The PDK used here is IHP SG13G2 with a modified .lib file: the timing, capacitance and power values were changed, while the .lef, .gds and wire RC files are unchanged. All results below are for the modified .lib, and differ from what the original PDK gives.

[src/rtl/dijkstra_pkg.sv]
// rtl/dijkstra_pkg.sv - shared types and defaults for the Dijkstra result writer
package dijkstra_pkg;

  typedef enum logic [1:0] {
    IDLE    = 2'd0,
    WRITE   = 2'd1,
    ADVANCE = 2'd2,
    DONE    = 2'd3
  } writer_state_t;

  localparam logic [1:0] MODE_PREV = 2'b01;
  localparam logic [1:0] MODE_DIST = 2'b10;

  localparam int DEFAULT_MAX_NODES   = 16;
  localparam int DEFAULT_INDEX_WIDTH = 8;
  localparam int DEFAULT_VALUE_WIDTH = 16;
  localparam int DEFAULT_MADDR_WIDTH = 32;
  localparam int DEFAULT_MDATA_WIDTH = 32;
  localparam int DEFAULT_PACK        = 2;

endpackage

[src/rtl/dijkstra_result_writer_word_packer.sv]
// rtl/dijkstra_result_writer_word_packer.sv - packs PACK elements of a vector into one memory word
module word_packer #(
  parameter int MAX_NODES   = 16,
  parameter int ELEM_WIDTH  = 8,
  parameter int MDATA_WIDTH = 32,
  parameter int PACK        = 2,
  parameter int WORD_W      = 5,
  parameter int CNT_W       = 5
) (
  input  logic [MAX_NODES*ELEM_WIDTH-1:0] vector,
  input  logic [WORD_W-1:0]               word_index,
  input  logic [CNT_W-1:0]                n,
  output logic [MDATA_WIDTH-1:0]          word
);

  localparam int SLOT_WIDTH = MDATA_WIDTH / PACK;

  // Constant-index mux over all elements; slots past n stay zero.
  always_comb begin
    word = '0;
    for (int k = 0; k < PACK; k++) begin
      for (int i = 0; i < MAX_NODES; i++) begin
        if ((int'(word_index) * PACK + k == i) && (i < int'(n))) begin
          word[k*SLOT_WIDTH +: SLOT_WIDTH] = SLOT_WIDTH'(vector[i*ELEM_WIDTH +: ELEM_WIDTH]);
        end
      end
    end
  end

endmodule

[src/rtl/dijkstra_result_writer.sv]
// rtl/dijkstra_result_writer.sv - streams predecessor/distance vectors to memory over an Avalon-MM write master
module dijkstra_result_writer
  import dijkstra_pkg::*;
#(
  parameter int MAX_NODES   = DEFAULT_MAX_NODES,
  parameter int INDEX_WIDTH = DEFAULT_INDEX_WIDTH,
  parameter int VALUE_WIDTH = DEFAULT_VALUE_WIDTH,
  parameter int MADDR_WIDTH = DEFAULT_MADDR_WIDTH,
  parameter int MDATA_WIDTH = DEFAULT_MDATA_WIDTH,
  parameter int PACK        = DEFAULT_PACK
) (
  input  logic                             clock,
  input  logic                             reset,
  input  logic                             start,
  input  logic                             abort,
  input  logic [1:0]                       mode,
  input  logic [MADDR_WIDTH-1:0]           prev_base,
  input  logic [MADDR_WIDTH-1:0]           dist_base,
  input  logic [INDEX_WIDTH-1:0]           number_of_nodes,
  input  logic [MAX_NODES*INDEX_WIDTH-1:0] prev_vector,
  input  logic [MAX_NODES*VALUE_WIDTH-1:0] dist_vector,
  output logic                             avm_write,
  output logic [MADDR_WIDTH-1:0]           avm_address,
  output logic [MDATA_WIDTH-1:0]           avm_writedata,
  output logic [MDATA_WIDTH/8-1:0]         avm_byteenable,
  input  logic                             avm_waitrequest,
  output logic                             busy,
  output logic                             done,
  output logic                             aborted
);

  localparam int BYTES      = MDATA_WIDTH / 8;
  localparam int ADDR_LSB   = $clog2(BYTES);
  localparam int SLOT_WIDTH = MDATA_WIDTH / PACK;
  localparam int CNT_W      = $clog2(MAX_NODES + 1);
  localparam int WORD_W     = $clog2(MAX_NODES + 1);
  localparam logic [MADDR_WIDTH-1:0] ALIGN_MASK = ~MADDR_WIDTH'(BYTES - 1);

  if (MDATA_WIDTH % PACK != 0) begin : g_bad_pack
    $error("MDATA_WIDTH must be a multiple of PACK");
  end
  if (SLOT_WIDTH < INDEX_WIDTH || SLOT_WIDTH < VALUE_WIDTH) begin : g_bad_slot
    $error("slot width too narrow for INDEX_WIDTH/VALUE_WIDTH");
  end

  writer_state_t           state_q, state_d;
  logic [1:0]              mode_q;
  logic [MADDR_WIDTH-1:0]  prev_base_q, dist_base_q;
  logic [CNT_W-1:0]        n_q, n_start, n_sel;
  logic                    ch_q, ch_d;
  logic [WORD_W-1:0]       w_q, w_d, words;
  logic                    load, write_d, busy_d, done_d, aborted_d;
  logic [MADDR_WIDTH-1:0]  base_sel, addr_d;
  logic [MDATA_WIDTH-1:0]  prev_word, dist_word, data_d;

  assign avm_byteenable = '1;

  always_comb begin
    if (int'(number_of_nodes) > MAX_NODES) n_start = CNT_W'(MAX_NODES);
    else                                   n_start = CNT_W'(number_of_nodes);
  end

  // In IDLE the first word is built from the live inputs, since latching happens on the same edge.
  assign n_sel = (state_q == IDLE) ? n_start : n_q;
  assign words = WORD_W'((int'(n_q) + PACK - 1) / PACK);

  always_comb begin
    if (state_q == IDLE) base_sel = ch_d ? (dist_base & ALIGN_MASK) : (prev_base & ALIGN_MASK);
    else                 base_sel = ch_d ? dist_base_q : prev_base_q;
  end
  assign addr_d = base_sel + (MADDR_WIDTH'(w_d) << ADDR_LSB);
  assign data_d = ch_d ? dist_word : prev_word;

  word_packer #(
    .MAX_NODES(MAX_NODES), .ELEM_WIDTH(INDEX_WIDTH), .MDATA_WIDTH(MDATA_WIDTH),
    .PACK(PACK), .WORD_W(WORD_W), .CNT_W(CNT_W)
  ) u_prev_packer (
    .vector(prev_vector), .word_index(w_d), .n(n_sel), .word(prev_word)
  );

  word_packer #(
    .MAX_NODES(MAX_NODES), .ELEM_WIDTH(VALUE_WIDTH), .MDATA_WIDTH(MDATA_WIDTH),
    .PACK(PACK), .WORD_W(WORD_W), .CNT_W(CNT_W)
  ) u_dist_packer (
    .vector(dist_vector), .word_index(w_d), .n(n_sel), .word(dist_word)
  );

  always_comb begin
    state_d   = state_q;
    ch_d      = ch_q;
    w_d       = w_q;
    load      = 1'b0;
    write_d   = avm_write;
    busy_d    = busy;
    done_d    = 1'b0;
    aborted_d = 1'b0;
    unique case (state_q)
      IDLE: begin
        busy_d  = 1'b0;
        write_d = 1'b0;
        if (start) begin
          if ((mode & (MODE_PREV | MODE_DIST)) == 2'b00 || n_start == '0) begin
            state_d = DONE;
            done_d  = 1'b1;
          end else begin
            ch_d    = ((mode & MODE_PREV) == 2'b00);
            w_d     = '0;
            load    = 1'b1;
            write_d = 1'b1;
            busy_d  = 1'b1;
            state_d = WRITE;
          end
        end
      end
      WRITE: begin
        if (!avm_waitrequest) begin
          if (abort) begin
            state_d   = DONE;
            write_d   = 1'b0;
            busy_d    = 1'b0;
            done_d    = 1'b1;
            aborted_d = 1'b1;
          end else if (w_q + WORD_W'(1) < words) begin
            w_d  = w_q + WORD_W'(1);
            load = 1'b1;
          end else if (!ch_q && ((mode_q & MODE_DIST) != 2'b00)) begin
            // Channel switch: preload dist word 0 while the bus idles for one cycle.
            ch_d    = 1'b1;
            w_d     = '0;
            load    = 1'b1;
            write_d = 1'b0;
            state_d = ADVANCE;
          end else begin
            state_d = DONE;
            write_d = 1'b0;
            busy_d  = 1'b0;
            done_d  = 1'b1;
          end
        end
      end
      ADVANCE: begin
        if (abort) begin
          state_d   = DONE;
          busy_d    = 1'b0;
          done_d    = 1'b1;
          aborted_d = 1'b1;
        end else begin
          write_d = 1'b1;
          state_d = WRITE;
        end
      end
      DONE: begin
        state_d = IDLE;
        busy_d  = 1'b0;
        write_d = 1'b0;
      end
      default: state_d = IDLE;
    endcase
  end

  always_ff @(posedge clock) begin
    if (reset) begin
      state_q       <= IDLE;
      mode_q        <= '0;
      prev_base_q   <= '0;
      dist_base_q   <= '0;
      n_q           <= '0;
      ch_q          <= 1'b0;
      w_q           <= '0;
      avm_write     <= 1'b0;
      avm_address   <= '0;
      avm_writedata <= '0;
      busy          <= 1'b0;
      done          <= 1'b0;
      aborted       <= 1'b0;
    end else begin
      state_q   <= state_d;
      ch_q      <= ch_d;
      w_q       <= w_d;
      avm_write <= write_d;
      busy      <= busy_d;
      done      <= done_d;
      aborted   <= aborted_d;
      if (state_q == IDLE && start) begin
        mode_q      <= mode;
        prev_base_q <= prev_base & ALIGN_MASK;
        dist_base_q <= dist_base & ALIGN_MASK;
        n_q         <= n_start;
      end
      if (load) begin
        avm_address   <= addr_d;
        avm_writedata <= data_d;
      end
    end
  end

endmodule
[config.mk]
export PLATFORM = ihp-sg13g2
export DESIGN_NAME = dijkstra_result_writer
export DESIGN_NICKNAME = d
export VERILOG_FILES = /design/src/rtl/dijkstra_pkg.sv /design/src/rtl/dijkstra_result_writer_word_packer.sv /design/src/rtl/dijkstra_result_writer.sv
export SDC_FILE = /design/constraint.sdc
export NUM_CORES = 1
export LEC_CHECK = 0
export ABC_CLOCK_PERIOD_IN_PS = 2900
export BUFFER_PORTS_ARGS = -buffer_cell sg13g2_buf_2
export CORE_UTILIZATION = 39
export DETAILED_ROUTE_END_ITERATION = 16
export HOLD_SLACK_MARGIN = 0.1
export LIB_FILES = /design/modified/sg13g2_stdcell_typ_1p20V_25C.lib
export PLACE_DENSITY = 0.69
export SYNTH_ARGS = -nofsm -noshare
export SYNTH_HDL_FRONTEND = slang
export SYNTH_SLANG_ARGS = --single-unit
[constraint.sdc]
create_clock -name clock -period 2.9 [get_ports clock]
set_input_delay 0.58 -clock clock [delete_from_list [all_inputs] [get_ports clock]]
set_output_delay 0.58 -clock clock [all_outputs]
set_load 0.1 [all_outputs]
[ihp-sg13g2_excerpts/config.mk]
# Excerpt of ihp-sg13g2/config.mk
# A value set with ?= is a default, which the design's own settings replace.
export DONT_USE_CELLS += \
sg13g2_lgcp_1 \
sg13g2_sighold \
sg13g2_slgcp_1 \
sg13g2_dfrbp_2
export IO_PLACER_V ?= Metal2
export IO_PLACER_H ?= Metal3
export MIN_ROUTING_LAYER    ?= Metal2
export MAX_ROUTING_LAYER    ?= Metal5
[ihp-sg13g2_excerpts/tech.lef]
# Excerpt of ihp-sg13g2/lef/sg13g2_tech.lef
LAYER Metal2
  TYPE ROUTING ;
  DIRECTION VERTICAL ;
  PITCH 0.48 ;
  WIDTH 0.20 ;
END Metal2
LAYER Metal3
  TYPE ROUTING ;
  DIRECTION HORIZONTAL ;
  PITCH 0.42 ;
  WIDTH 0.20 ;
END Metal3
LAYER Metal4
  TYPE ROUTING ;
  DIRECTION VERTICAL ;
  PITCH 0.48 ;
  WIDTH 0.20 ;
END Metal4
LAYER Metal5
  TYPE ROUTING ;
  DIRECTION HORIZONTAL ;
  PITCH 0.42 ;
  WIDTH 0.20 ;
END Metal5
# Excerpt of ihp-sg13g2/lef/sg13g2_stdcell.lef
SITE CoreSite
  CLASS CORE ;
  SIZE 0.48 BY 3.78 ;
END CoreSite
[ihp-sg13g2_excerpts/setRC.tcl]
# Excerpt of ihp-sg13g2/setRC.tcl
# Resistance in kohm and capacitance in pF, per um of wire. Final timing uses extracted values instead.
set_layer_rc -layer Metal2 -resistance 2.53519E-03 -capacitance 1.69121E-04
set_layer_rc -layer Metal3 -resistance 1.54329E-03 -capacitance 1.82832E-04
set_layer_rc -layer Metal4 -resistance 6.31424E-04 -capacitance 1.66454E-04
set_layer_rc -layer Metal5 -resistance 6.84051E-04 -capacitance 8.57431E-05
set_wire_rc -signal -resistance 2.07259E-03 -capacitance 1.73072E-04
set_wire_rc -clock -resistance 2.48603E-03 -capacitance 1.44812E-04
[ihp-sg13g2_excerpts/modified/cells.lib]
/* modified .lib (not the original values) */
/* Excerpt of the modified library that the flow read. Cells: for some kinds of gate, the type with
   the most instances after synthesis of run 1. It also covers part of the worst setup path after
   synthesis of run 1. Delay tables are given for some arcs of that path, cut to the rows and
   columns near its slews and loads. Of an arc's conditions, only those that set its delay on the
   path are kept. Further tables are examples, with their first few index points only. Everything
   else is left out. */
/* /design/modified/sg13g2_stdcell_typ_1p20V_25C.lib (modified) */
library (sg13g2_stdcell_typ_1p20V_25C) {
  delay_model : table_lookup;
  capacitive_load_unit (1,pf);
  leakage_power_unit : "1pW";
  time_unit : "1ns";
  voltage_unit : "1V";
  nom_voltage : 1.2;
  power_lut_template (POWER_7x7ds1) {
    variable_1 : input_transition_time;
    variable_2 : total_output_net_capacitance;
  }
  lu_table_template (TIMING_DELAY_7x7ds1) {
    variable_1 : input_net_transition;
    variable_2 : total_output_net_capacitance;
  }
  power_lut_template (passive_POWER_7x1ds1) {
    variable_1 : input_transition_time;
  }
  cell (sg13g2_a21oi_1) {
    area : 9.072;
    cell_leakage_power : 220.941;
    pin (Y) {
      direction : "output";
      function : "!((A1*A2)+B1)";
    }
    pin (A1) {
      direction : "input";
      capacitance : 0.00298378;
    }
    pin (A2) {
      direction : "input";
      capacitance : 0.003019;
    }
    pin (B1) {
      direction : "input";
      capacitance : 0.00284951;
    }
  }
  cell (sg13g2_a21oi_2) {
    area : 14.5152;
    pin (Y) {
      direction : "output";
      function : "!((A1*A2)+B1)";
      timing () {
        related_pin : "A1";
        timing_sense : negative_unate;
        timing_type : combinational;
        cell_fall (TIMING_DELAY_7x7ds1) {
          index_1 ("0.174, 0.3294");
          index_2 ("0.001, 0.0468, 0.078");
          values ( \
            "0.076632, 0.201865, 0.266826", \
            "0.0987506, 0.257324, 0.33302" \
          );
        }
      }
    }
    pin (A1) {
      direction : "input";
      capacitance : 0.00575491;
    }
    pin (A2) {
      direction : "input";
      capacitance : 0.00601948;
    }
    pin (B1) {
      direction : "input";
      capacitance : 0.00558371;
    }
  }
  cell (sg13g2_a22oi_1) {
    area : 10.8486;
    pin (Y) {
      direction : "output";
      function : "!((A1*A2)+(B1*B2))";
      timing () {
        related_pin : "A1";
        timing_sense : negative_unate;
        timing_type : combinational;
        when : "(A2 * B1)";
        cell_fall (TIMING_DELAY_7x7ds1) {
          index_1 ("0.0186, 0.0966, 0.174");
          index_2 ("0.001, 0.0234");
          values ( \
            "0.0422644, 0.132686", \
            "0.0722819, 0.172624", \
            "0.0916434, 0.208163" \
          );
        }
      }
    }
    pin (A1) {
      direction : "input";
      capacitance : 0.00307257;
    }
    pin (A2) {
      direction : "input";
      capacitance : 0.00306473;
    }
    pin (B1) {
      direction : "input";
      capacitance : 0.00300749;
    }
    pin (B2) {
      direction : "input";
      capacitance : 0.00298524;
    }
  }
  cell (sg13g2_and2_1) {
    area : 9.072;
    cell_leakage_power : 189.902;
    pin (X) {
      direction : "output";
      function : "(A*B)";
      timing () {
        related_pin : "A";
        timing_sense : positive_unate;
        timing_type : combinational;
        cell_rise (TIMING_DELAY_7x7ds1) {
          index_1 ("0.0186, 0.0966");
          index_2 ("0.001, 0.0234");
          values ( \
            "0.0735902, 0.149941", \
            "0.109321, 0.186752" \
          );
        }
      }
    }
    pin (A) {
      direction : "input";
      capacitance : 0.00345788;
    }
    pin (B) {
      direction : "input";
      capacitance : 0.00344912;
    }
  }
  cell (sg13g2_buf_1) {
    area : 7.2576;
    cell_leakage_power : 123.555;
    pin (X) {
      direction : "output";
      function : "A";
    }
    pin (A) {
      direction : "input";
      capacitance : 0.00248973;
    }
  }
  cell (sg13g2_buf_2) {
    area : 9.072;
    pin (X) {
      direction : "output";
      function : "A";
      timing () {
        related_pin : "A";
        timing_sense : positive_unate;
        timing_type : combinational;
        cell_rise (TIMING_DELAY_7x7ds1) {
          index_1 ("0.0186, 0.0966");
          index_2 ("0.001, 0.0468");
          values ( \
            "0.058311, 0.13125", \
            "0.0972487, 0.171312" \
          );
        }
      }
    }
    pin (A) {
      direction : "input";
      capacitance : 0.00288119;
    }
  }
  cell (sg13g2_dfrbpq_1) {
    area : 48.9888;
    cell_leakage_power : 536.042;
    pin (Q) {
      direction : "output";
      function : "IQ";
      timing () {
        related_pin : "CLK";
        timing_sense : non_unate;
        timing_type : rising_edge;
        cell_rise (TIMING_DELAY_7x7ds1) {
          index_1 ("0.0186, 0.0966");
          index_2 ("0.001, 0.0234");
          values ( \
            "0.154749, 0.21934", \
            "0.191944, 0.257105" \
          );
        }
      }
    }
    pin (CLK) {
      direction : "input";
      capacitance : 0.00293586;
      internal_power () {
        rise_power (passive_POWER_7x1ds1) {
          index_1 ("0.0186, 0.0966");
          values ( \
            "0.0162388, 0.0156709" \
          );
        }
      }
    }
    pin (D) {
      direction : "input";
      capacitance : 0.0015048;
    }
    pin (RESET_B) {
      direction : "input";
      capacitance : 0.00539186;
    }
    ff (IQ,IQN) {
      clear : "RESET_B'";
      clocked_on : "CLK";
      next_state : "D";
    }
  }
  cell (sg13g2_inv_1) {
    area : 5.4432;
    cell_leakage_power : 59.853;
    pin (Y) {
      direction : "output";
      function : "!(A)";
      timing () {
        related_pin : "A";
        timing_sense : negative_unate;
        timing_type : combinational;
        cell_rise (TIMING_DELAY_7x7ds1) {
          index_1 ("0.0186, 0.0966, 0.174");
          index_2 ("0.001, 0.0234");
          values ( \
            "0.0143953, 0.0594278", \
            "0.0278834, 0.0891653", \
            "0.0346215, 0.112721" \
          );
        }
      }
    }
    pin (A) {
      direction : "input";
      capacitance : 0.00412913;
    }
  }
  cell (sg13g2_mux2_1) {
    area : 18.144;
    pin (X) {
      direction : "output";
      function : "(!S*A0)+(S*A1)";
      timing () {
        related_pin : "S";
        timing_sense : negative_unate;
        timing_type : combinational;
        when : "(A0 * !A1)";
        cell_fall (TIMING_DELAY_7x7ds1) {
          index_1 ("0.0186, 0.0966");
          index_2 ("0.001, 0.0234, 0.039");
          values ( \
            "0.135835, 0.20059, 0.235995", \
            "0.168552, 0.233237, 0.268761" \
          );
        }
      }
    }
    pin (A0) {
      direction : "input";
      capacitance : 0.00397619;
    }
    pin (A1) {
      direction : "input";
      capacitance : 0.00412499;
    }
    pin (S) {
      direction : "input";
      capacitance : 0.00722194;
    }
  }
  cell (sg13g2_mux4_1) {
    area : 38.1024;
    cell_leakage_power : 874.153;
    pin (X) {
      direction : "output";
      function : "(A0*(!S0*!S1))+(A1*(S0*!S1))+(A2*(!S0*S1))+(A3*(S0*S1))";
      internal_power () {
        related_pin : "S1";
        rise_power (POWER_7x7ds1) {
          index_1 ("0.0186, 0.0966, 0.174");
          index_2 ("0.001, 0.0234, 0.039");
          values ( \
            "0.00773393, 0.0080451, 0.00809262", \
            "0.00803906, 0.00841596, 0.00844071", \
            "0.00832189, 0.00860696, 0.00868184" \
          );
        }
      }
    }
    pin (A0) {
      direction : "input";
      capacitance : 0.00397883;
    }
    pin (A1) {
      direction : "input";
      capacitance : 0.00394643;
    }
    pin (A2) {
      direction : "input";
      capacitance : 0.0039769;
    }
    pin (A3) {
      direction : "input";
      capacitance : 0.00406522;
    }
    pin (S0) {
      direction : "input";
      capacitance : 0.0117958;
    }
    pin (S1) {
      direction : "input";
      capacitance : 0.00717581;
    }
  }
  cell (sg13g2_nand2_1) {
    area : 7.2576;
    cell_leakage_power : 88.5577;
    pin (Y) {
      direction : "output";
      function : "!(A*B)";
      internal_power () {
        related_pin : "B";
        rise_power (POWER_7x7ds1) {
          index_1 ("0.0186, 0.0966");
          index_2 ("0.001, 0.0234, 0.039");
          values ( \
            "0.00234014, 0.00251714, 0.00248753", \
            "0.00215713, 0.00235383, 0.00236007" \
          );
        }
      }
    }
    pin (A) {
      direction : "input";
      capacitance : 0.00435775;
    }
    pin (B) {
      direction : "input";
      capacitance : 0.00449696;
    }
  }
  cell (sg13g2_nand4_1) {
    area : 10.8864;
    pin (Y) {
      direction : "output";
      function : "!(A*B*C*D)";
      timing () {
        related_pin : "B";
        timing_sense : negative_unate;
        timing_type : combinational;
        cell_fall (TIMING_DELAY_7x7ds1) {
          index_1 ("0.0186, 0.0966");
          index_2 ("0.0234, 0.039");
          values ( \
            "0.169455, 0.252642", \
            "0.191233, 0.274828" \
          );
        }
      }
    }
    pin (A) {
      direction : "input";
      capacitance : 0.00433526;
    }
    pin (B) {
      direction : "input";
      capacitance : 0.00454561;
    }
    pin (C) {
      direction : "input";
      capacitance : 0.0045739;
    }
    pin (D) {
      direction : "input";
      capacitance : 0.004529;
    }
  }
  cell (sg13g2_nor2_1) {
    area : 7.2576;
    cell_leakage_power : 137.653;
    pin (Y) {
      direction : "output";
      function : "!(A+B)";
      timing () {
        related_pin : "A";
        timing_sense : negative_unate;
        timing_type : combinational;
        cell_rise (TIMING_DELAY_7x7ds1) {
          index_1 ("0.0966, 0.174, 0.3294, 0.6408");
          index_2 ("0.001, 0.0234, 0.039");
          values ( \
            "0.0649545, 0.202, 0.29118", \
            "0.0776833, 0.228884, 0.319202", \
            "0.0932628, 0.276174, 0.372845", \
            "0.112041, 0.351186, 0.463906" \
          );
        }
      }
    }
    pin (A) {
      direction : "input";
      capacitance : 0.00340556;
    }
    pin (B) {
      direction : "input";
      capacitance : 0.00326935;
    }
  }
  cell (sg13g2_o21ai_1) {
    area : 9.072;
    cell_leakage_power : 231.751;
    pin (Y) {
      direction : "output";
      function : "!((A1+A2)*B1)";
      timing () {
        related_pin : "A1";
        timing_sense : negative_unate;
        timing_type : combinational;
        cell_rise (TIMING_DELAY_7x7ds1) {
          index_1 ("0.0186, 0.0966");
          index_2 ("0.001, 0.0234, 0.039");
          values ( \
            "0.0735256, 0.24599, 0.364082", \
            "0.104883, 0.281635, 0.400039" \
          );
        }
      }
    }
    pin (A1) {
      direction : "input";
      capacitance : 0.00509104;
    }
    pin (A2) {
      direction : "input";
      capacitance : 0.00504431;
    }
    pin (B1) {
      direction : "input";
      capacitance : 0.00484654;
    }
  }
  cell (sg13g2_or2_1) {
    area : 9.072;
    cell_leakage_power : 118.342;
    pin (X) {
      direction : "output";
      function : "(A+B)";
      timing () {
        related_pin : "A";
        timing_sense : positive_unate;
        timing_type : combinational;
        cell_rise (TIMING_DELAY_7x7ds1) {
          index_1 ("0.0186, 0.0966");
          index_2 ("0.001, 0.0234, 0.039");
          values ( \
            "0.042275, 0.0917557, 0.124331", \
            "0.0701478, 0.120021, 0.152636" \
          );
        }
      }
    }
    pin (A) {
      direction : "input";
      capacitance : 0.00286375;
    }
    pin (B) {
      direction : "input";
      capacitance : 0.00266466;
    }
  }
  cell (sg13g2_tiehi) {
    area : 7.2576;
    cell_leakage_power : 55.1628;
    pin (L_HI) {
      direction : "output";
      function : "1";
    }
  }
  cell (sg13g2_xnor2_1) {
    area : 14.5152;
    cell_leakage_power : 360.319;
    pin (Y) {
      direction : "output";
      function : "!(A^B)";
      timing () {
        related_pin : "A";
        timing_sense : non_unate;
        timing_type : combinational;
        cell_rise (TIMING_DELAY_7x7ds1) {
          index_1 ("0.0186, 0.0966, 0.174");
          index_2 ("0.001, 0.0234");
          values ( \
            "0.0538521, 0.184551", \
            "0.0811184, 0.216397", \
            "0.0980567, 0.243903" \
          );
        }
      }
    }
    pin (A) {
      direction : "input";
      capacitance : 0.00860134;
    }
    pin (B) {
      direction : "input";
      capacitance : 0.00778511;
    }
  }
}
Results with the modified .lib:
* After elaboration in Yosys (flattened, before gate mapping)
Cells that the tools add are included.
** Storage, ports and cells
- Register bits after elaboration :: 143
- Output and inout bits :: 72
- Word-level logic and storage cells :: 210
** Cells by class
- Add/subtract/negate cells :: 6
- $lt $le $gt $ge :: 18
- Equality and inequality tests :: 31
- Mux-type cells :: 104
- Bitwise gates (word level) :: 1
- Reductions and logical operators :: 37
** Operator list (number)
- $mux 16 :: 24
- $eq 32x5->1 const B :: 8
- $mux 8 :: 24
- $eq 32x4->1 const B :: 4
- $mux 32 :: 4
- $eq 32x3->1 const B :: 2
- $logic_not 32->1 :: 2
- $lt 4x5->1 const A :: 8
- $mux 5 :: 8
- $add 32x7->32 :: 1
- $eq 32x2->1 const B :: 1
- $mux 1 :: 30
- $logic_and 1x1->1 :: 26
- $eq 5x4->1 const B :: 4
- $lt 3x5->1 const A :: 4
- $mux 2 :: 6
- $eq 5x3->1 const B :: 2
- $lt 1x5->1 const A :: 2
- $lt 2x5->1 const A :: 2
- $pmux 5 s2 :: 1
- $gt 8x5->1 const B :: 1
- $ne 2x2->1 const B :: 4
- $pmux 1 s4 :: 2
- $pmux 2 s4 :: 1
- other kinds (19) :: 26

* Longest topological paths before layout
Gate-level depths: netlist of run 1.
- Depth in word-level cells :: 29
- Depth in mapped cells :: 20
- Mapped depth without buffers :: 13

* By module
A second synthesis of run 1 with hierarchy kept.
** Second synthesis, totals
- Cells, all modules :: 1564
- Area total of the unflattened synthesis :: 21695.5 µm²
** By module, submodules not included
- dijkstra_result_writer :: instances 1, cells each 992, area an instance 16061.0 µm²
- word_packer (u_dist_packer) :: instances 1, cells each 403, area an instance 3873.2 µm²
- word_packer (u_prev_packer) :: instances 1, cells each 169, area an instance 1761.3 µm²

* Worst setup path before layout of run 1
Ideal clock, no wire load.
- Kind :: input port to flip-flop
- From :: in number_of_nodes[7]
- To :: reg avm_address[26]
- Setup time :: 0.130 ns
- Arrival :: 2.631 ns
- Required time :: 2.770 ns
- Path slack :: 0.140 ns
- Cell stages on the path :: 16
- Buffers on the path :: 3
- Cells stage by stage :: nor4_2 -> a21oi_2 -> a22oi_1 -> a22oi_1 -> o21ai_1 -> buf_2 -> a21o_1 -> buf_8 -> a22oi_1 -> o21ai_1 -> a21o_1 -> buf_2 -> nand4_1 -> nor2_1 -> mux2_1 -> o21ai_1
** On the way
- Cells in the longest elaborated chain, start to end :: 10
- Elaborated cells between the ends (all ways) :: 17
** RTL lines
- from (decl) :: RTL line dijkstra_result_writer.sv:19 : input logic [INDEX_WIDTH-1:0] number_of_nodes,
- $gt 8x5->1 * :: RTL line dijkstra_result_writer.sv:59 : if (int'(number_of_nodes) > MAX_NODES) n_start = CNT_W'(MAX_NODES);
- $mux 5 * :: RTL line dijkstra_result_writer.sv:59
- $logic_not 5->1 * :: RTL line dijkstra_result_writer.sv:102 : if ((mode & (MODE_PREV | MODE_DIST)) == 2'b00 || n_start == '0) begin
- $logic_or 1x1->1 * :: RTL line dijkstra_result_writer.sv:102
- $mux 1 :: RTL line dijkstra_result_writer.sv:102
- $mux 1 :: RTL line dijkstra_result_writer.sv:101 : if (start) begin
- $pmux 1 s2 :: RTL line dijkstra_result_writer.sv:97 : unique case (state_q)
- $mux 32 (on tied branches) :: RTL line dijkstra_result_writer.sv:69, dijkstra_result_writer.sv:68
- $mux 32 :: RTL line dijkstra_result_writer.sv:68 : if (state_q == IDLE) base_sel = ch_d ? (dist_base & ALIGN_MASK) : (prev_base & ALIGN_MASK);
- $add 32x7->32 :: RTL line dijkstra_result_writer.sv:71 : assign addr_d = base_sel + (MADDR_WIDTH'(w_d) << ADDR_LSB);
- to (signal assigned) :: RTL line dijkstra_result_writer.sv:191 : avm_address <= addr_d;
- to (decl) :: RTL line dijkstra_result_writer.sv:23 : output logic [MADDR_WIDTH-1:0] avm_address,
Mark *: on every way between the ends. The rest lies on a longest branch, timed or not.
A chain may end at the register's enable or synchronous reset.

* Worst setup path in the final report of run 1
- From :: reg n_q[2]
- To :: reg avm_address[30]
** On the way
- Cells in the longest elaborated chain, start to end :: 12
- Elaborated cells between the ends (all ways) :: 21
** RTL lines
- from (decl) :: RTL line dijkstra_result_writer.sv:49 : logic [CNT_W-1:0] n_q, n_start, n_sel;
- from (signal assigned) :: RTL line dijkstra_result_writer.sv:188 : n_q <= n_start;
- $add 5x2->6 * :: RTL line dijkstra_result_writer.sv:65 : assign words = WORD_W'((int'(n_q) + PACK - 1) / PACK);
- $sub 6x1->7 * :: RTL line dijkstra_result_writer.sv:65
- $and 1x1->1 (no source line)
- $add 5x1->5 (no source line) *
- $lt 5x5->1 * :: RTL line dijkstra_result_writer.sv:123 : end else if (w_q + WORD_W'(1) < words) begin
- $mux 1 :: RTL line dijkstra_result_writer.sv:123
- $mux 1 :: RTL line dijkstra_result_writer.sv:117 : if (abort) begin
- $mux 1 :: RTL line dijkstra_result_writer.sv:116 : if (!avm_waitrequest) begin
- $pmux 1 s2 :: RTL line dijkstra_result_writer.sv:97
- $mux 32 (on tied branches) :: RTL line dijkstra_result_writer.sv:69, dijkstra_result_writer.sv:68
- $mux 32 :: RTL line dijkstra_result_writer.sv:68
- $add 32x7->32 :: RTL line dijkstra_result_writer.sv:71
Marked as above.

* The excerpt's cells in the synthesized netlist of run 1
** Cells by type
- nand2_1 :: number 230, area of all instances 1669.2 µm²
- dfrbpq_1 :: number 140, area of all instances 6858.4 µm²
- a21oi_1 :: number 124, area of all instances 1124.9 µm²
- buf_1 :: number 103, area of all instances 747.5 µm²
- a22oi_1 :: number 94, area of all instances 1019.8 µm²
- o21ai_1 :: number 87, area of all instances 789.3 µm²
- nor2_1 :: number 54, area of all instances 391.9 µm²
- inv_1 :: number 47, area of all instances 255.8 µm²
- and2_1 :: number 46, area of all instances 417.3 µm²
- nand4_1 :: number 37, area of all instances 402.8 µm²
- mux4_1 :: number 32, area of all instances 1219.3 µm²
- buf_2 :: number 25, area of all instances 226.8 µm²
- xnor2_1 :: number 19, area of all instances 275.8 µm²
- or2_1 :: number 11, area of all instances 99.8 µm²
- mux2_1 :: number 6, area of all instances 108.9 µm²
- a21oi_2 :: number 2, area of all instances 29.0 µm²
- tiehi :: number 1, area of all instances 7.3 µm²
- types not in the excerpt (20) :: number 300, area of all instances 3530.8 µm²
- all cells :: number 1358, area of all instances 19174.7 µm²

* Worst setup path after synthesis of run 1, arc by arc
Ideal clock, no wire load.
** Start of the path
- Kind :: input port to flip-flop
- Arrival at the input port :: 0.5800 ns
** Arcs
- nor4_2 :: timing arc A to Y, transitions fall to rise, input transition 0.0000 ns, fanout 7, load 0.0247 pF, cell delay 0.2450 ns, output arrival 0.8250 ns
- a21oi_2 :: timing arc A1 to Y, transitions rise to fall, input transition 0.2613 ns, fanout 5, load 0.0180 pF, cell delay 0.1425 ns, output arrival 0.9675 ns
- a22oi_1 :: timing arc B2 to Y, transitions fall to rise, input transition 0.1041 ns, fanout 3, load 0.0114 pF, cell delay 0.1367 ns, output arrival 1.1042 ns
- a22oi_1 :: timing arc A2 to Y, transitions rise to fall, input transition 0.1275 ns, fanout 1, load 0.0047 pF, cell delay 0.0993 ns, output arrival 1.2035 ns
- o21ai_1 :: timing arc B1 to Y, transitions fall to rise, input transition 0.0649 ns, fanout 1, load 0.0029 pF, cell delay 0.0528 ns, output arrival 1.2563 ns
- buf_2 :: timing arc A to X, transitions rise to rise, input transition 0.0747 ns, fanout 7, load 0.0214 pF, cell delay 0.1191 ns, output arrival 1.3754 ns
- a21o_1 :: timing arc A2 to X, transitions rise to rise, input transition 0.0584 ns, fanout 1, load 0.0096 pF, cell delay 0.1223 ns, output arrival 1.4977 ns
- buf_8 :: timing arc A to X, transitions rise to rise, input transition 0.0522 ns, fanout 7, load 0.0300 pF, cell delay 0.0869 ns, output arrival 1.5846 ns
- a22oi_1 :: timing arc A1 to Y, transitions rise to fall, input transition 0.0310 ns, fanout 2, load 0.0078 pF, cell delay 0.0751 ns, output arrival 1.6597 ns
- o21ai_1 :: timing arc A1 to Y, transitions fall to rise, input transition 0.0712 ns, fanout 4, load 0.0152 pF, cell delay 0.2062 ns, output arrival 1.8659 ns
- a21o_1 :: timing arc A2 to X, transitions rise to rise, input transition 0.2041 ns, fanout 1, load 0.0029 pF, cell delay 0.1477 ns, output arrival 2.0136 ns
- buf_2 :: timing arc A to X, transitions rise to rise, input transition 0.0300 ns, fanout 4, load 0.0189 pF, cell delay 0.0925 ns, output arrival 2.1062 ns
- nand4_1 :: timing arc B to Y, transitions rise to fall, input transition 0.0521 ns, fanout 5, load 0.0243 pF, cell delay 0.1834 ns, output arrival 2.2895 ns
- nor2_1 :: timing arc A to Y, transitions fall to rise, input transition 0.1992 ns, fanout 1, load 0.0073 pF, cell delay 0.1241 ns, output arrival 2.4136 ns
- mux2_1 :: timing arc S to X, transitions rise to fall, input transition 0.0961 ns, fanout 1, load 0.0047 pF, cell delay 0.1790 ns, output arrival 2.5927 ns
- o21ai_1 :: timing arc B1 to Y, transitions fall to rise, input transition 0.0397 ns, fanout 1, load 0.0015 pF, cell delay 0.0379 ns, output arrival 2.6306 ns
** End of the path
- Arrival :: 2.6306 ns
- Required time :: 2.7702 ns
- Path slack :: 0.1396 ns

Results with the modified .lib:
==> flow_summary.yaml, run 1 <==
clock_network:
  clk_latency_ps: 410
  clkTransAtPathRegs_ps: 30
  cts_hold_buf: 0
  cts.sinks: 140
  root_buffer: "buf_8"
  cts_tree: "done"
  cts-buffers-inserted: 49
  clockBufferDepth: 3
  cts_max_level: 5
global_route:
  antenna_found_initial: 0
  grt_pass1_vias: 13500
  grt_max_degree: 17
  track_usage_pct: 13.2
  grt_pass1_wl_um: 100000
  overflow: 0
timing:
  max-slew-margin-rel_pct: 81.1
  hold_viol: 0
  fin_setup_tns_ps: 0
  setup_viol: 0
  slew_viol_final: 0
  drv_fanout: 1
  max_freq_ghz: 0.372
  worst_pin_slew_ps: 475
  post-route-period-util_pct: 92.8
  post-route-min-period_ps: 2690
  fin_skew_ps: 8.28
  setup_slack_ps: 209
finish:
  final-seq-area_sq_um: 6860
  layout_common_cells: "buf_2 (575), nand2_1 (230), buf_1 (184), tiehi (144), dfrbpq_1 (139)"
  multi_input_area_sq_um: 10900
  syn2layout_area_growth_pct: 47.2
  fin_nets: 2682
  final_common_cell: "buf_2"
  fin_area_sq_um: 28200
  drive_gt1_share_pct: 31.1
  diodes: 0
  fill_cells: 2760
  fin_util_pct: 58.2
synthesis:
  yosys_warnings: 1
  synth_cells: 1358
  yosys.cell_types.count: 37
  avgSynthCellArea_sq_um: 14.1
  synth_seq_cells: 140
  ys.flop_type: "dfrbpq_1"
  ys_seq_area_share_pct: 35.8
  netlist_area_sq_um: 19200
route:
  first_iter_violations: 973
  ant_nets: 0
  drc_errors: 0
  viasPerCell: 6.10
  wl_per_cell_um: 31.1
  firstDrtPassIters: 5
  routed_wl_um: 69400
  vias: 13600
critical_path:
  timing.rr.start: "n_q[2]$_SDFFE_PP0P_"
  arrival_ps: 2970
  worstSetupStartpoint: "n_q[2]$_SDFFE_PP0P_"
  r2r_end: "avm_address[30]$_SDFFE_PP0P_"
  reg2reg_slack_ps: 210
  crit_path_max_fanout: 8
  cp-end-kind: "register"
  critPathKind: "reg2reg"
  critPathRequiredTime_ps: 3170
  crit_end: "avm_address[30]$_SDFFE_PP0P_"
  start_kind: "register"
  reg2regPathDepth: 16
placement:
  gp_congestion: 0.584
  dp_slack_ps: -202
  portBuffers: 524
  hpwl_um: 59100
  placed_cell_area_sq_um: 26600
status:
  violations: "max-fanout violations"
  run_status: "complete, but fails checks"
floorplan:
  dieArea_sq_um: 65900
  die_w_um: 257
  start_util_pct: 39.5
  dieHeight_um: 257
  rows: 58
  ios: 535
  tap_cells: 0
  coreArea_sq_um: 48500
pwr:
  irDropWorstVdd_mv: 4.97
  power_leakage_nw: 1500
  pwr_density_cell_nw_per_um2: 346
job:
  cap_violations: 0
hold_path:
  hp-class: "reg2reg"
[worst min-delay path by stage]
stage	start	to	slack [ps]	depth (start not counted)
after floorplan	dist_base_q[10]$_SDFFE_PP0P_	dist_base_q[10]$_SDFFE_PP0P_	270	2
after global placement	avm_address[4]$_SDFFE_PP0P_	avm_address[4]$_SDFFE_PP0P_	270	2
after detailed placement	avm_writedata[18]$_SDFFE_PP0P_	avm_writedata[18]$_SDFFE_PP0P_	280	2
after CTS	avm_writedata[18]$_SDFFE_PP0P_	avm_writedata[18]$_SDFFE_PP0P_	280	2
after global routing	avm_address[13]$_SDFFE_PP0P_	avm_address[13]$_SDFFE_PP0P_	300	2
final	avm_address[2]$_SDFFE_PP0P_	avm_address[2]$_SDFFE_PP0P_	280	2
[power breakdown]
part	internal, mW	switching [mW]
Clock	2.59	0.782
Combinational	0.939	1.20
Sequential	4.17	0.0793
[timing repair]
action	CTS	global route
resized for setup	0	4
setup buffers	0	6
setup endpoints to repair	0	19
hold endpoints to repair	0	0
[area by class of cell]
cell class | count | share of cell area, %
multi-input combinational | 1032 | 38.7
timing repair buffer | 803 | 26.7
sequential | 140 | 24.3
clock buffer | 61 | 5.71
tie | 146 | 3.75
inverter | 47 | 0.906
[cells in the mapped netlist, types with 34 or more instances]
cell type / count / share of area [%]
nand3_1: 73 / 3.5
nor3_1: 34 / 1.6
a22oi_1: 94 / 5.3
a221oi_1: 81 / 6.1
o21ai_1: 87 / 4.1
nor2_1: 54 / 2.0
buf_1: 103 / 3.9
and2_1: 46 / 2.2
a21oi_1: 124 / 5.9
nand4_1: 37 / 2.1
nand2_1: 230 / 8.7
dfrbpq_1: 140 / 36
inv_1: 47 / 1.3
[cells by family after synthesis]
group                  count (synthesis)  synth area share, %
buffers and inverters                184                 7.29
flip-flops                           140                 35.8
AO/OA/AOI/OAI                        395                 22.0
AND/OR/NAND/NOR                      575                 26.1
multiplexers                          38                 6.93
XOR/XNOR                              24                 1.82
other                                  2               0.0757
[per-layer routing]
layer	wire length (um)	global-route usage [%]	vias up
Metal1	-	-	6683
Metal2	32900	30.9	6333
Metal3	33100	22.3	576
Metal4	3250	0.486	14
Metal5	70	0.0158	-
[registers in the layout (all words and copies together), names as in the netlist]
signal         cells
avm_writedata     32
n_q                5
dist_base_q       30
aborted            1
ch_q               1
w_q                5
busy               1
prev_base_q       30
avm_write          1
mode_q             1
avm_address       30
done               1
state_q            2
[critical path: stages, from the launching register on]
cell      delay [ps]
dfrbpq_1         250
buf_1            170
a21oi_1           90
o21ai_1          220
a21oi_2          150
a221oi_1         200
buf_1            140
buf_8            110
buf_8            100
buf_1            140
mux4_1           190
and3_1           180
nand4_1          110
buf_4            130
nor3_1           160
xnor2_1          130
a21oi_1           80
[per-stage QoR]
| stage | cells | total power, mW | hold slack [ps] |
|---|---|---|---|
| 6_report | 2229 | 9.77 | 284 |
| 5_1_grt | 2229 | 10.0 | 297 |
| 4_1_cts | 2223 | 9.77 | 284 |
| 3_5_place_dp | 2162 | 6.40 | 276 |
| 3_3_place_gp | 2161 | 6.37 | 270 |
| 2_1_floorplan | 1502 | 5.59 | 268 |
Note: power is estimated with default switching activity, not from simulation.
==> run 2: changes to the inputs <==
--- a/config.mk
+++ b/config.mk
@@ -7,11 +7,14 @@
 export LEC_CHECK = 0
 export ABC_CLOCK_PERIOD_IN_PS = 2900
 export BUFFER_PORTS_ARGS = -buffer_cell sg13g2_buf_2
-export CORE_UTILIZATION = 39
+export CELL_PAD_IN_SITES_DETAIL_PLACEMENT = 0
+export CELL_PAD_IN_SITES_GLOBAL_PLACEMENT = 1
+export CORE_UTILIZATION = 33
+export CTS_BUF_LIST = sg13g2_buf_4 sg13g2_buf_8 sg13g2_buf_16
 export DETAILED_ROUTE_END_ITERATION = 16
 export HOLD_SLACK_MARGIN = 0.1
 export LIB_FILES = /design/modified/sg13g2_stdcell_typ_1p20V_25C.lib
-export PLACE_DENSITY = 0.69
+export PLACE_DENSITY = 0.78
 export SYNTH_ARGS = -nofsm -noshare
 export SYNTH_HDL_FRONTEND = slang
 export SYNTH_SLANG_ARGS = --single-unit
Results with the modified .lib:
==> run 2 against run 1 <==
The flow still finishes with violations (max-fanout violations). Sequential cell count stayed put. Worst setup slack worse by 14 ps. Clock-buffer cell count is 12 lower. Power is 1.1% lower. First-iteration DRC count is 3.7% lower. Combinational power hardly changed. Clock skew is 14 ps higher. Non-clock buffer count is 15 lower. Register-to-register slack hardly changed. Die area is 16% higher. Critical path depth stayed put. Largest power group unchanged. Highest routed layer unchanged.
==> flow_summary.yaml, run 2 (synthesis gave the netlist of run 1 again) <==
floorplan:
  coreArea_sq_um: 57300
  start_util_pct: 33.5
  tap_cells: 0
  dieArea_sq_um: 76200
  dieHeight_um: 276
  ios: 535
  rows: 63
  die_w_um: 276
route:
  firstDrtPassIters: 5
  wl_per_cell_um: 31.7
  routed_wl_um: 70300
  drc_errors: 0
  wl_metal2_um: 34000
  wl_metal4_um: 2480
  first_iter_violations: 937
  ant_nets: 0
  route.metal3.wl_um: 33600
  viasPerCell: 5.94
  vias: 13200
timing:
  setup_viol: 0
  max-slew-margin-rel_pct: 76.3
  hold_viol: 0
  hold-worst-slack_ps: 281
  worst_pin_slew_ps: 594
  slew_viol_final: 0
  rsz0062_at_grt: "false"
  post-route-min-period_ps: 2710
  max_freq_ghz: 0.370
  drv_fanout: 1
  fin_skew_ps: 22.3
  post-route-period-util_pct: 93.3
  setup_slack_ps: 195
pwr:
  irDropWorstVdd_mv: 4.85
  p_clk_share_pct: 34.1
  p_int_mw: 7.59
  pwr_density_cell_nw_per_um2: 345
  power_leakage_nw: 2000
  total_power_mw: 9.66
  p_sw_share_pct: 21.4
  pwr-share-comb_pct: 21.8
  power_frac_seq_pct: 44.0
  switching_power_mw: 2.07
hold_path:
  hp-class: "reg2reg"
  worstHoldPathCells: 2
  holdPathEnd: "avm_address[4]$_SDFFE_PP0P_"
  min_from: "avm_address[4]$_SDFFE_PP0P_"
global_route:
  track_usage_pct: 11.7
  antenna_found_initial: 0
  grt_max_degree: 17
  overflow: 0
  grt_pass1_wl_um: 101000
  grt_pass1_vias: 13300
finish:
  largest_register_ff_count: 32
  drive_gt1_share_pct: 30.2
  fin_nets: 2667
  top_register: "avm_writedata"
  diodes: 0
  multi_input_area_sq_um: 10900
  final_common_cell: "buf_2"
  fin_area_sq_um: 28000
  layout_common_cells: "buf_2 (558), nand2_1 (230), buf_1 (180), tiehi (144), dfrbpq_1 (140)"
  fill_cells: 3533
  syn2layout_area_growth_pct: 46.2
  final-seq-area_sq_um: 6860
clock_network:
  clk_latency_ps: 420
  cts_tree: "done"
  cts_hold_buf: 0
  cts_max_level: 5
  cts.sinks: 140
  clkTransAtPathRegs_ps: 30
  clockBufferDepth: 3
  cts-buffers-inserted: 49
  root_buffer: "buf_8"
status:
  violations: "max-fanout violations"
  run_status: "complete, but fails checks"
critical_path:
  critPathKind: "reg2reg"
  crit_path_cell_trace: "buf_2 -> nand2_2 -> xnor2_1 -> a22oi_1 -> a21oi_2 -> a221oi_1 -> buf_8 -> buf_1 -> mux4_1 -> buf_2 -> or2_1 -> and3_1 -> nand4_1 -> nor4_2 -> xnor2_1 -> a21oi_1"
  slowest_delay_ps: 230
  arrival_ps: 2980
  critPathRequiredTime_ps: 3180
  reg2reg_slack_ps: 190
  crit_path_max_fanout: 8
  r2r_end: "avm_address[31]$_SDFFE_PP0P_"
  start_kind: "register"
  crit_slowest_cell: "a221oi_1"
  reg2regPathDepth: 16
  timing.rr.start: "w_q[0]$_SDFF_PP0_"
  cp-end-kind: "register"
placement:
  portBuffers: 524
  dp_slack_ps: -64.9
  placed_cell_area_sq_um: 26500
  gp_congestion: 0.615
  hpwl_um: 60400
job:
  cap_violations: 0
## run 2: worst max-delay path: cells and delay by family, from the launching register on
family                 cells  cell delay, ps
AO/OA/AOI/OAI              4             650
XOR/XNOR                   2             270
multiplexers               1             190
flip-flops                 1             190
buffers and inverters      4             600
AND/OR/NAND/NOR            5             690
## run 2: final cells by class
cell class              count  area share, %
repair buffers            788           26.3
flip-flops and latches    140           24.5
clock buffers              49           5.36
tie cells                 146           3.78
inverters                  47          0.912
multi-input cells        1032           38.9
clock inverters            12          0.233
## run 2: how the worst max path moves through the flow
stage                                    from  cells after the start  slack, ps                             to
after CTS                   w_q[0]$_SDFF_PP0_                     16        170  avm_writedata[0]$_SDFFE_PP0P_
final                       w_q[0]$_SDFF_PP0_                     16        190   avm_address[31]$_SDFFE_PP0P_
after global routing      n_q[1]$_SDFFE_PP0P_                     15         10   avm_address[31]$_SDFFE_PP0P_
after floorplan            number_of_nodes[7]                     16        140   avm_address[26]$_SDFFE_PP0P_
after global placement     number_of_nodes[2]                     16        -40   avm_address[31]$_SDFFE_PP0P_
after detailed placement   number_of_nodes[2]                     16        -60   avm_address[31]$_SDFFE_PP0P_
## run 2: what timing repair did
action | 4_1_cts | 5_1_grt
resized for setup | 0 | 1
endpoints found under the setup margin | 0 | 10
setup buffers | 0 | 1
## run 2: power groups by stage
stage	sequential [mW]	clock, mW	combinational [mW]
floorplan	4.59	0	0.998
global placement	4.28	0	2.09
detailed placement	4.29	0	2.10
CTS	4.25	3.33	2.11
global route	4.27	3.44	2.25
finish	4.25	3.30	2.11
## run 2: per-stage QoR
stage / util [%] / setup TNS, ps / cells
2_1_floorplan: - / 0 / 1502
3_3_place_gp: 46.2 / -167 / 2152
3_5_place_dp: 46.2 / -624 / 2152
4_1_cts: 48.9 / 0 / 2213
5_1_grt: 49.0 / 0 / 2214
6_report: 49.0 / 0 / 2214
## run 2: routing by layer
layer	track usage (%)	vias to the layer above	part of all wire, %
Metal4	0.295	18	3.5
Metal1	-	6661	-
Metal5	0.0813	-	0.31
Metal2	27.2	6077	48
Metal3	19.9	398	48
==> run 3: changes to the inputs <==
--- a/config.mk
+++ b/config.mk
@@ -12,9 +12,11 @@
 export CORE_UTILIZATION = 33
 export CTS_BUF_LIST = sg13g2_buf_4 sg13g2_buf_8 sg13g2_buf_16
 export DETAILED_ROUTE_END_ITERATION = 16
+export GPL_ROUTABILITY_DRIVEN = 0
 export HOLD_SLACK_MARGIN = 0.1
 export LIB_FILES = /design/modified/sg13g2_stdcell_typ_1p20V_25C.lib
 export PLACE_DENSITY = 0.78
+export REMOVE_ABC_BUFFERS = 1
 export SYNTH_ARGS = -nofsm -noshare
 export SYNTH_HDL_FRONTEND = slang
 export SYNTH_SLANG_ARGS = --single-unit
Results with the modified .lib:
==> run 3 against run 2 <==
The run still ends with max-fanout violations unresolved. Global-route usage grew 0.50 points. Combinational power is essentially flat. Largest cell class unchanged. Final cell count rose by 0.77%. Highest routed layer unchanged. Clock skew fell by 16 ps. Utilization increased by 0.34 points. Clock-buffer cell count is the same.
==> flow_summary.yaml, run 3 (synthesis gave the netlist of run 1 again) <==
status:
  run_status: "complete, but fails checks"
  violations: "max-fanout violations"
timing:
  fin_skew_ps: 6.60
  post-route-period-util_pct: 93.3
  worst_pin_slew_ps: 675
  setup_viol: 0
  post-route-min-period_ps: 2700
  slew_viol_final: 0
  setup_slack_ps: 195
  hold_viol: 0
  drv_fanout: 1
  max_freq_ghz: 0.370
  max-slew-margin-rel_pct: 73.1
  fin_setup_tns_ps: 0
route:
  vias: 13300
  drc_errors: 0
  first_iter_violations: 862
  routed_wl_um: 73000
  wl_per_cell_um: 32.7
  ant_nets: 0
  firstDrtPassIters: 5
  viasPerCell: 5.96
clock_network:
  clkTransAtPathRegs_ps: 30
  root_buffer: "buf_8"
  cts_tree: "done"
  cts-buffers-inserted: 49
  cts.sinks: 140
  clockBufferDepth: 3
  clk_latency_ps: 410
  cts_max_level: 5
finish:
  fill_cells: 3482
  fin_nets: 2684
  diodes: 0
  fin_util_pct: 49.3
  fin_area_sq_um: 28200
  drive_gt1_share_pct: 30.1
  final_common_cell: "buf_2"
  largest_register_ff_count: 32
  top_register: "avm_writedata"
  layout_common_cells: "buf_2 (559), nand2_1 (230), buf_1 (195), tiehi (144), dfrbpq_1 (140)"
  syn2layout_area_growth_pct: 47.2
critical_path:
  start_kind: "register"
  cpMostUsedCell: "buf_1"
  critPathKind: "reg2reg"
  r2r_end: "avm_address[19]$_SDFFE_PP0P_"
  cp-end-kind: "register"
  timing.rr.start: "w_q[0]$_SDFF_PP0_"
  crit_path_cell_trace: "buf_1 -> nand2b_1 -> o21ai_1 -> a22oi_1 -> a21oi_2 -> a221oi_1 -> buf_8 -> buf_8 -> mux4_1 -> nand2_1 -> buf_1 -> a221oi_1 -> or3_1 -> buf_1 -> nand3_1 -> xor2_1 -> a21oi_1"
  reg2regPathDepth: 17
  crit_path_max_fanout: 8
  reg2reg_slack_ps: 200
  arrival_ps: 2980
  critPathRequiredTime_ps: 3180
  slowest_delay_ps: 270
  crit_slowest_cell: "dfrbpq_1"
floorplan:
  dieHeight_um: 276
  tap_cells: 0
  coreArea_sq_um: 57300
  dieArea_sq_um: 76200
  die_w_um: 276
  start_util_pct: 33.5
  ios: 535
  rows: 63
pwr:
  irDropWorstVdd_mv: 11.2
  pwr_density_cell_nw_per_um2: 342
  total_power_mw: 9.67
  power_leakage_nw: 2000
global_route:
  grt_pass1_vias: 13600
  track_usage_pct: 12.2
  grt_pass1_wl_um: 105000
  antenna_found_initial: 0
  grt_max_degree: 17
  overflow: 0
placement:
  portBuffers: 524
  dp_slack_ps: -181
  hpwl_um: 62500
  placed_cell_area_sq_um: 26600
hold_path:
  min_from: "avm_write$_SDFFE_PP0P_"
  worstHoldPathCells: 2
  hp-class: "reg2reg"
  holdPathEnd: "avm_write$_SDFFE_PP0P_"
job:
  cap_violations: 0
==> run 3: cell types whose count changed in the layout (fill, tap and decap cells not counted), sizes merged <==
cell  previous run  this run
buf            837       854
==> run 3: critical path, delay by kind of cell, from the launching register on <==
kind	cells	cell delay, ps
AND/OR/NAND/NOR	4	440
XOR/XNOR	1	110
AO/OA/AOI/OAI	6	920
multiplexers	1	150
buffers and inverters	5	690
flip-flops	1	270
==> run 3: worst max path at each step <==
stage,startpoint,endpoint,slack (ps),cells past startpoint
6_report,w_q[0]$_SDFF_PP0_,avm_address[19]$_SDFFE_PP0P_,200,17
3_3_place_gp,number_of_nodes[7],avm_writedata[12]$_SDFFE_PP0P_,-120,15
2_1_floorplan,start,avm_writedata[17]$_SDFFE_PP0P_,-4110,11
4_1_cts,w_q[0]$_SDFF_PP0_,avm_address[20]$_SDFFE_PP0P_,160,16
3_5_place_dp,number_of_nodes[7],avm_address[19]$_SDFFE_PP0P_,-180,17
5_1_grt,w_q[0]$_SDFF_PP0_,avm_address[19]$_SDFFE_PP0P_,-10,17
==> run 3: per-layer routing <==
layer / GRT usage, % / up-vias / wire length, um
Metal1: - / 6684 / -
Metal2: 27.6 / 6195 / 34500
Metal3: 20.7 / 395 / 34800
Metal4: 0.612 / 26 / 2720
Metal5: 0.560 / - / 920
==> run 3: power by group <==
| part | total [mW] | internal, mW | switching (mW) |
|---|---|---|---|
| combinational | 2.12 | 0.929 | 1.19 |
| sequential | 4.26 | 4.17 | 0.0825 |
| clock | 3.30 | 2.50 | 0.799 |
==> run 3: timing repair <==
item,4_1_cts,5_1_grt
hold buffers,0,0
setup buffers,0,2
endpoints found under the setup margin,0,24
resized for setup,0,1
==> run 3: cell type report <==
class	count	area [sq um]	area share [%]
Clock buffer	49	1500	5.33
Tie cell	146	1060	3.75
Inverter	47	256	0.906
Sequential cell	140	6860	24.3
Clock inverter	12	65.3	0.231
Multi-Input combinational cell	1032	10900	38.7
Timing Repair Buffer	805	7580	26.8
==> run 3: through the flow <==
stage	cells	hold slack [ps]
after floorplan	1365	262
after global placement	2168	275
after detailed placement	2168	278
after CTS	2229	288
after global routing	2231	298
final	2231	282
